[config.mk]
export PLATFORM = asap7
export DESIGN_NAME = prediction_table_flat
export DESIGN_NICKNAME = d
export VERILOG_FILES = /design/src/rtl/prediction_table_pkg.sv /design/src/rtl/prediction_table_if.sv /design/src/rtl/prediction_table_entry.sv /design/src/rtl/prediction_table.sv /design/src/flat_wrapper.sv
export SDC_FILE = /design/constraint.sdc
export NUM_CORES = 2
export LEC_CHECK = 0
export ABC_AREA = 1
export BUFFER_PORTS_ARGS = -buffer_cell BUFx2_ASAP7_75t_R
export CELL_PAD_IN_SITES_DETAIL_PLACEMENT = 0
export CELL_PAD_IN_SITES_GLOBAL_PLACEMENT = 1
export CORE_AREA = 1.5 1.5 47.4 47.6
export CORNER = BC
export CTS_BUF_LIST = BUFx8_ASAP7_75t_R
export DETAILED_ROUTE_END_ITERATION = 8
export DIE_AREA = 0 0 48.9 49.1
export PLACE_DENSITY = 0.87
export SKIP_LAST_GASP = 1
export SYNTH_ARGS = -nofsm -noshare
export SYNTH_HDL_FRONTEND = slang
export SYNTH_HIERARCHICAL = 1
export SYNTH_MINIMUM_KEEP_SIZE = 0
export SYNTH_SLANG_ARGS = --single-unit
[constraint.sdc]
# times in ps, capacitances in fF
create_clock -name clk -period 310 [get_ports clk]
set_clock_uncertainty 15 [all_clocks]
set_input_delay 46.5 -clock clk [delete_from_list [all_inputs] [get_ports clk]]
set_output_delay 46.5 -clock clk [all_outputs]
set_load 2 [all_outputs]
[src/rtl/prediction_table_pkg.sv]
// Shared branch-predictor definitions: default geometry, index-width helper
// and the default-geometry BTB entry layout.
package bp_pkg;

  localparam int AW_DEF       = 32;
  localparam int NENTRIES_DEF = 16;

  function automatic int iw_of(input int nentries);
    return $clog2(nentries);
  endfunction

  localparam int IW_DEF = iw_of(NENTRIES_DEF);
  localparam int TW_DEF = AW_DEF - IW_DEF - 2;

  typedef struct packed {
    logic              valid;
    logic [TW_DEF-1:0] tag;
    logic [AW_DEF-1:0] target;
    logic              pred;
  } bp_entry_t;

endpackage

[src/rtl/prediction_table_if.sv]
// IF-stage lookup and ID-stage update bundle for the branch target buffer.
interface prediction_table_if import bp_pkg::*; #(
  parameter int AW = AW_DEF
);
  logic [AW-1:0] pc4;
  logic [AW-1:0] baddr_s2;
  logic [AW-1:0] pc4_s2;
  logic          WRt;
  logic          WRp;
  logic          C;
  logic          H;
  logic          P;
  logic [AW-1:0] Target;

  modport master (
    output pc4, baddr_s2, pc4_s2, WRt, WRp, C,
    input  H, P, Target
  );

  modport slave (
    input  pc4, baddr_s2, pc4_s2, WRt, WRp, C,
    output H, P, Target
  );
endinterface

[src/rtl/prediction_table_entry.sv]
// One BTB slot: valid/tag/target/pred flops with the allocate and
// prediction-update rules applied when the slot is selected.
module prediction_table_entry #(
  parameter int AW = 32,
  parameter int TW = 26
) (
  input  logic          clk,
  input  logic          rst_n,
  input  logic          sel,
  input  logic          wrt,
  input  logic          wrp,
  input  logic          c,
  input  logic [TW-1:0] wtag,
  input  logic [AW-1:0] wdata,
  output logic          valid,
  output logic [TW-1:0] tag,
  output logic [AW-1:0] target,
  output logic          pred
);

  // A prediction-only update must not touch a slot owned by another branch.
  logic pred_we;
  assign pred_we = sel && wrp && (wrt || (valid && tag == wtag));

  always_ff @(posedge clk or negedge rst_n) begin
    if (!rst_n) begin
      valid  <= 1'b0;
      tag    <= '0;
      target <= '0;
    end else if (sel && wrt) begin
      valid  <= 1'b1;
      tag    <= wtag;
      target <= wdata;
    end
  end

  always_ff @(posedge clk or negedge rst_n) begin
    if (!rst_n)       pred <= 1'b0;
    else if (pred_we) pred <= c;
  end

endmodule

[src/rtl/prediction_table.sv]
// Direct-mapped BTB with 1-bit predictor: combinational lookup on IF PC+4,
// single-edge allocate/correct from ID.
module prediction_table import bp_pkg::*; #(
  parameter int NENTRIES = NENTRIES_DEF,
  parameter int AW       = AW_DEF
) (
  input  logic             clk,
  input  logic             rst_n,
  prediction_table_if.slave bus
);

  localparam int IW = iw_of(NENTRIES);
  localparam int TW = AW - IW - 2;

  typedef struct packed {
    logic          valid;
    logic [TW-1:0] tag;
    logic [AW-1:0] target;
    logic          pred;
  } entry_t;

  entry_t [NENTRIES-1:0] ent;

  logic [IW-1:0] ridx, widx;
  logic [TW-1:0] rtag, wtag;

  assign ridx = bus.pc4[IW+1:2];
  assign rtag = bus.pc4[AW-1:IW+2];
  assign widx = bus.pc4_s2[IW+1:2];
  assign wtag = bus.pc4_s2[AW-1:IW+2];

  // Word-aligned keys: byte-offset bits carry no information.
  logic unused_lo;
  assign unused_lo = ^{bus.pc4[1:0], bus.pc4_s2[1:0]};

  for (genvar i = 0; i < NENTRIES; i++) begin : g_ent
    prediction_table_entry #(.AW(AW), .TW(TW)) u_ent (
      .clk    (clk),
      .rst_n  (rst_n),
      .sel    (widx == IW'(i)),
      .wrt    (bus.WRt),
      .wrp    (bus.WRp),
      .c      (bus.C),
      .wtag   (wtag),
      .wdata  (bus.baddr_s2),
      .valid  (ent[i].valid),
      .tag    (ent[i].tag),
      .target (ent[i].target),
      .pred   (ent[i].pred)
    );
  end

  // Read straight from the flops: a same-cycle write is not forwarded.
  entry_t re;
  logic   hit;
  assign re  = ent[ridx];
  assign hit = re.valid && (re.tag == rtag);

  assign bus.H      = hit;
  assign bus.P      = hit && re.pred;
  assign bus.Target = hit ? re.target : '0;

endmodule

[src/flat_wrapper.sv]
// flat-port wrapper written by rule: the top's interface ports become plain ports
module prediction_table_flat import bp_pkg::*;
#(
  parameter int NENTRIES = NENTRIES_DEF,
  parameter int AW       = AW_DEF
)
  (clk, rst_n, bus_pc4, bus_baddr_s2, bus_pc4_s2, bus_WRt, bus_WRp, bus_C, bus_H, bus_P, bus_Target);
  prediction_table_if #(.AW(AW)) bus_i ();
  input  logic clk;
  input  logic rst_n;
  input wire logic [$bits(bus_i.pc4)-1:0] bus_pc4;
  input wire logic [$bits(bus_i.baddr_s2)-1:0] bus_baddr_s2;
  input wire logic [$bits(bus_i.pc4_s2)-1:0] bus_pc4_s2;
  input wire logic [$bits(bus_i.WRt)-1:0] bus_WRt;
  input wire logic [$bits(bus_i.WRp)-1:0] bus_WRp;
  input wire logic [$bits(bus_i.C)-1:0] bus_C;
  output wire logic [$bits(bus_i.H)-1:0] bus_H;
  output wire logic [$bits(bus_i.P)-1:0] bus_P;
  output wire logic [$bits(bus_i.Target)-1:0] bus_Target;
  assign bus_i.pc4 = bus_pc4;
  assign bus_i.baddr_s2 = bus_baddr_s2;
  assign bus_i.pc4_s2 = bus_pc4_s2;
  assign bus_i.WRt = bus_WRt;
  assign bus_i.WRp = bus_WRp;
  assign bus_i.C = bus_C;
  assign bus_H = bus_i.H;
  assign bus_P = bus_i.P;
  assign bus_Target = bus_i.Target;
  prediction_table #(.NENTRIES(NENTRIES), .AW(AW)) u_core (.clk(clk), .rst_n(rst_n), .bus(bus_i));
endmodule
# ---- After elaboration in Yosys (flattened, before gate mapping)
# Index checks and enable logic that the tools add are counted.
dict set report word_totals {
  memories 0
  reg_bits 960
  ramBits 0
  latchBits 0
  inputBits 101
  elab_cells 183
  romBits 0
}
dict set report classes {
  magnitude_cmp 1
  mux 3
  div_mod_pow 0
  bitwise 0
  n_addsub 0
  mul 0
  n_reduce_logical 83
  eq_ne 32
  shift 0
}
# cell n
set ops {}
lappend ops {{26-bit equality test} 17}
lappend ops {{60-bit binary-select mux with 4-bit select} 1}
lappend ops {{1-bit logical AND} 66}
lappend ops {{60-bit 2-to-1 mux} 1}
lappend ops {{4-bit equality test (second input constant)} 8}
lappend ops {{32-bit 2-to-1 mux} 1}
lappend ops {{4-bit by 3-bit equality test with 1-bit output (second input constant)} 4}
lappend ops {{1-bit logical OR} 16}
lappend ops {{4-bit by 2-bit equality test with 1-bit output (second input constant)} 2}
lappend ops {{4-bit by 5-bit < comparator with 1-bit output (second input constant)} 1}
lappend ops {{4-bit by 1-bit equality test with 1-bit output (second input constant)} 1}
lappend ops {{4-bit logical NOT} 1}

# ---- Longest topological paths before layout
dict set report depth {
  ltp_word 5
  mapped_depth 16
  depth_no_buf 14
}

# ---- Cells and area by module
# The synthesis kept the hierarchy.
# mod area_per_inst_um2 n_inst cells_each
set modules_own_cells {}
lappend modules_own_cells {prediction_table_entry 48.376 16 347}
lappend modules_own_cells {prediction_table 209.325 1 2093}

# ---- Worst setup path before layout
# Ideal clock, no wire load.
dict set report synth_timing {
  kind {input to output}
  start {input bus_pc4[3]}
  end {output bus_Target[10]}
  t_required_ps 248.5
  setup_slack_ps -18.0
  path_stages 13
  arrival_ps 266.5
  cell_sequence {BUFx6f > BUFx4f > BUFx3 > OAI21x1 > OAI21x1 > OAI21x1 > NOR2x1 > NOR2x1 > XOR2x2 > NOR3x1 > NAND3x2 > BUFx12f > NOR3x2}
}
dict set report synth_via {
  elab_chain_len 5
}
# item line
set synth_lines {}
lappend synth_lines {{from (decl)} flat_wrapper.sv:11} ;# input wire logic [$bits(bus_i.pc4)-1:0] bus_pc4;
lappend synth_lines {{60-bit binary-select mux with 4-bit select *} prediction_table.sv:56} ;# assign re = ent[ridx];
lappend synth_lines {{60-bit 2-to-1 mux (not written as such) *} prediction_table.sv:56}
lappend synth_lines {{26-bit equality test} prediction_table.sv:57} ;# assign hit = re.valid && (re.tag == rtag);
lappend synth_lines {{1-bit logical AND} prediction_table.sv:57}
lappend synth_lines {{32-bit 2-to-1 mux *} prediction_table.sv:61} ;# assign bus.Target = hit ? re.target : '0;
lappend synth_lines {{to (decl)} flat_wrapper.sv:19} ;# output wire logic [$bits(bus_i.Target)-1:0] bus_Target;
# Mark *: on every way between the ends. The rest lies on a longest branch, timed or not. The select of a mux whose other input is x is not followed.

# ---- Worst setup path in the final report
dict set report layout_timing {
  start {input bus_pc4[2]}
  end {output bus_Target[24]}
}
# The elaborated chain is that of the path after synthesis.

==> impl_metrics.py <==
metrics = {
    "status": {
        "outcome": "finished, violations left",
        "violations": "negative setup slack",
    },
    "grt": {
        "grt_max_degree": 92,
        "track_usage": 0.140,
        "grt_overflow": 0,
        "grt_pass1_wl_um": 41500,
        "grt_pass1_vias": 67600,
    },
    "route": {
        "wl_m4_um": 4530,
        "drt-total-wl_um": 28800,
        "wl_m2_um": 9310,
        "vias": 77300,
        "vias_per_cell": 7.83,
        "wl_m3_um": 14300,
        "ant_nets": 0,
        "routedWlPerCell_um": 2.92,
        "drc": 0,
        "drt-initial-drc-count": 1744,
        "drt_pass1_iterations": 6,
    },
    "timing": {
        "setup_ws_ps": -123,
        "rsz0062_at_grt": "true",
        "hold_viol_final": 0,
        "finalCritPeriodShare": 1.40,
        "min_period_ps": 433,
        "slew_viol_final": 0,
        "setup_viol": 34,
        "relSlewSlack": 0.438,
        "fmax_mhz": 2310,
        "worst_slew_pin_slew_ps": 180,
    },
    "finish": {
        "mostFrequentLayoutCells": "1170 x INVx1, 999 x AO21x1, 960 x DFFASRHQNx1, 960 x TIEHIx1, 928 x AND3x1",
        "drive_above_1_share": 0.305,
        "n_antenna_cell": 0,
        "postLayoutCellArea_um2": 1130,
        "final_util": 0.538,
        "syn2layout_area_growth_pct": 15.2,
        "final_common_cell": "INVx1",
        "nets": 9453,
    },
    "run": {
        "maxCapViolations": 0,
    },
    "setup_path": {
        "required_ps": 249,
        "end_kind": "output port",
        "worst-path-max-fanout": 30,
        "cp.arrival_ps": 372,
        "worstSetupStartpointType": "input pin",
        "path_class": "input pin to output port",
    },
    "place": {
        "pre_cts_slack_ps": -99.6,
        "dp_hpwl_um": 19500,
        "portBuffers": 130,
        "gp_congestion": 0.618,
        "place_area_um2": 1090,
    },
    "yosys": {
        "synth_area_per_cell_um2": 0.129,
        "synth_top_area_share": 0.370,
        "synth_cells": 7645,
        "yosysSeqAreaShare": 0.370,
        "synth_area_leader_cell": "DFFASRHQNx1",
        "yosys_warnings": 49,
        "ys_ff_latch": 960,
        "synth_flop_cell": "DFFASRHQNx1",
        "synth_cell_types": 34,
        "ys_async_sr_fraction": 1.00,
        "synth_area_um2": 983,
        "synth_area_leaders": "DFFASRHQNx1 37%, AO21x1 8.9%, AND3x1 8.3%",
    },
    "floorplanning": {
        "placementRows": 170,
        "die_h_um": 49.1,
        "core_area_um2": 2100,
        "ios": 135,
        "start_util": 0.467,
        "die_area_um2": 2400,
        "die_w_um": 48.9,
    },
    "power": {
        "p_seq_frac": 0.336,
        "p_leak_nw": 624,
        "combinationalPowerShare": 0.416,
        "ir_worst_vdd_uv": 5470,
        "clkPwrFrac": 0.247,
        "p_per_area_nw_per_um2": 14500,
        "power_switching_share": 0.347,
        "p_switching_mw": 5.69,
        "intPower_mw": 10.7,
    },
    "clock_network": {
        "cts_buffers": 116,
        "clkLatencyLatePin_ps": 85,
        "clockBufferDepth": 3,
        "cts_tree": "built",
        "clkSlewWorstSetupHoldPaths_ps": 11,
        "clock-sinks": 960,
        "htree_levels": 3,
        "clock_tree.root_cell": "BUFx8",
    },
    "worst_hold_path": {
        "hold_class": "input pin to flip-flop",
    },
}
==> synthesized netlist by cell type (10+ instances only) <==
library cell and instances:
AO21x1 999, OAI21x1 342, NOR3x2 10, OR2x2 44
INVx3 17, BUFx12f 11, BUFx4f 48, NAND2x2 50
AND2x4 16, XOR2x2 401, BUFx6f 67, NAND3x1 57
XNOR2x2 192, TIEHIx1 16, NOR2x2 32, AOI21x1 216
AND2x2 39, OA21x2 678, NAND2x1 417, AND3x1 934
NOR2x1 481, NOR3x1 32, INVx1 1148, BUFx3 37
INVx2 18, DFFASRHQNx1 960, BUFx2 361
==> flip-flops by register name (all words and copies together), names as in the netlist <==
signal,flops
u_core/g_ent.u_ent/tag,416
u_core/g_ent.u_ent/pred,16
u_core/g_ent.u_ent/valid,16
u_core/g_ent.u_ent/target,512
==> layout make-up <==
type	instances	area [µm²]
well taps	426	12.4
inverters	1184	53.0
tie cells	960	42.0
fillers	10500	971
multi-input cells	4952	519
clock inverters	55	4.30
flip-flops and latches	960	364
clock buffers	147	25.7
repair buffers	1178	113
==> power by group through the flow <==
stage,combinational [mW],clock [mW],sequential [mW]
after global placement,6.61,0,5.58
final,6.83,4.06,5.52
after global routing,7.05,4.20,5.56
after floorplan,4.95,0,5.67
after detailed placement,6.68,0,5.59
after CTS,6.76,4.03,5.52
==> critical path: stages <==
cell and delay, ps:
BUFx8 19, INVx11 23, BUFx6f 27, AND2x2 20
OAI21x1 8, AOI21x1 11, NAND2x1 14, INVx1 11
OAI21x1 9, NAND2x1 9, NOR2x1 11, NAND2x1 12
NOR2x1 12, NAND2x2 17, BUFx6f 18, BUFx24 26
NOR3x1 9, BUFx3 18
==> through the flow <==
step           TNS [ps]  total power, mW  cells  hold WS (ps)
3_5_place_dp      -3287             12.3   9507          31.4
2_1_floorplan      -303             10.6   8589          14.6
6_report          -4015             16.4   9862          8.54
5_1_grt           -4328             16.8   9862          2.64
3_3_place_gp      -3353             12.2   9507          30.9
4_1_cts           -3893             16.3   9857         0.504
==> timing repair <==
item / in CTS / in global routing
pin swaps: 15 / 10
setup endpoints to repair: 34 / 34
hold endpoints to repair: 1199 / 0
gates resized for setup: 46 / 7
setup buffers: 8 / 4
hold buffers: 136 / 0
gates cloned: 4 / 3
==> final timing paths <==
path / startpoint / end / slack (ps) / depth (start not counted)
hold reg to reg: u_core/g_ent[11].u_ent/pred / u_core/g_ent[11].u_ent/pred / 32 / 3
hold / removal: bus_baddr_s2[7] / u_core/g_ent[11].u_ent/target[7] / 9 / 4
setup / recovery: bus_pc4[2] / bus_Target[24] / -123 / 18
max in group asynchronous: rst_n / u_core/g_ent[9].u_ent/tag[14] / 124 / 7
setup reg to reg: u_core/g_ent[10].u_ent/tag[20] / u_core/g_ent[10].u_ent/pred / 103 / 10
min in group asynchronous: rst_n / u_core/g_ent[10].u_ent/target[22] / 13 / 5
==> cells by family (layout without fill, tap and decap cells) <==
kind of cell,count (synthesis),after routing,share of synthesized area
compound gates,2236,2236,0.226
xor+xnor,594,594,0.0969
buf+inv,1717,2564,0.103
flops,960,960,0.370
other cells,16,960,0.000712
simple gates,2122,2122,0.204
==> routing by layer <==
metal / GRT usage / part of all wire / up-vias
M1: - / - / 27000
M3: 0.290 / 0.50 / 6980
M4: 0.0420 / 0.16 / 490
M5: 0.0224 / 0.024 / 6
M6: 0 / 0.00024 / 0
M7: 0 / 0 / -
M2: 0.327 / 0.32 / 42800
No activity file was read; power rests on OpenSTA's default activity.
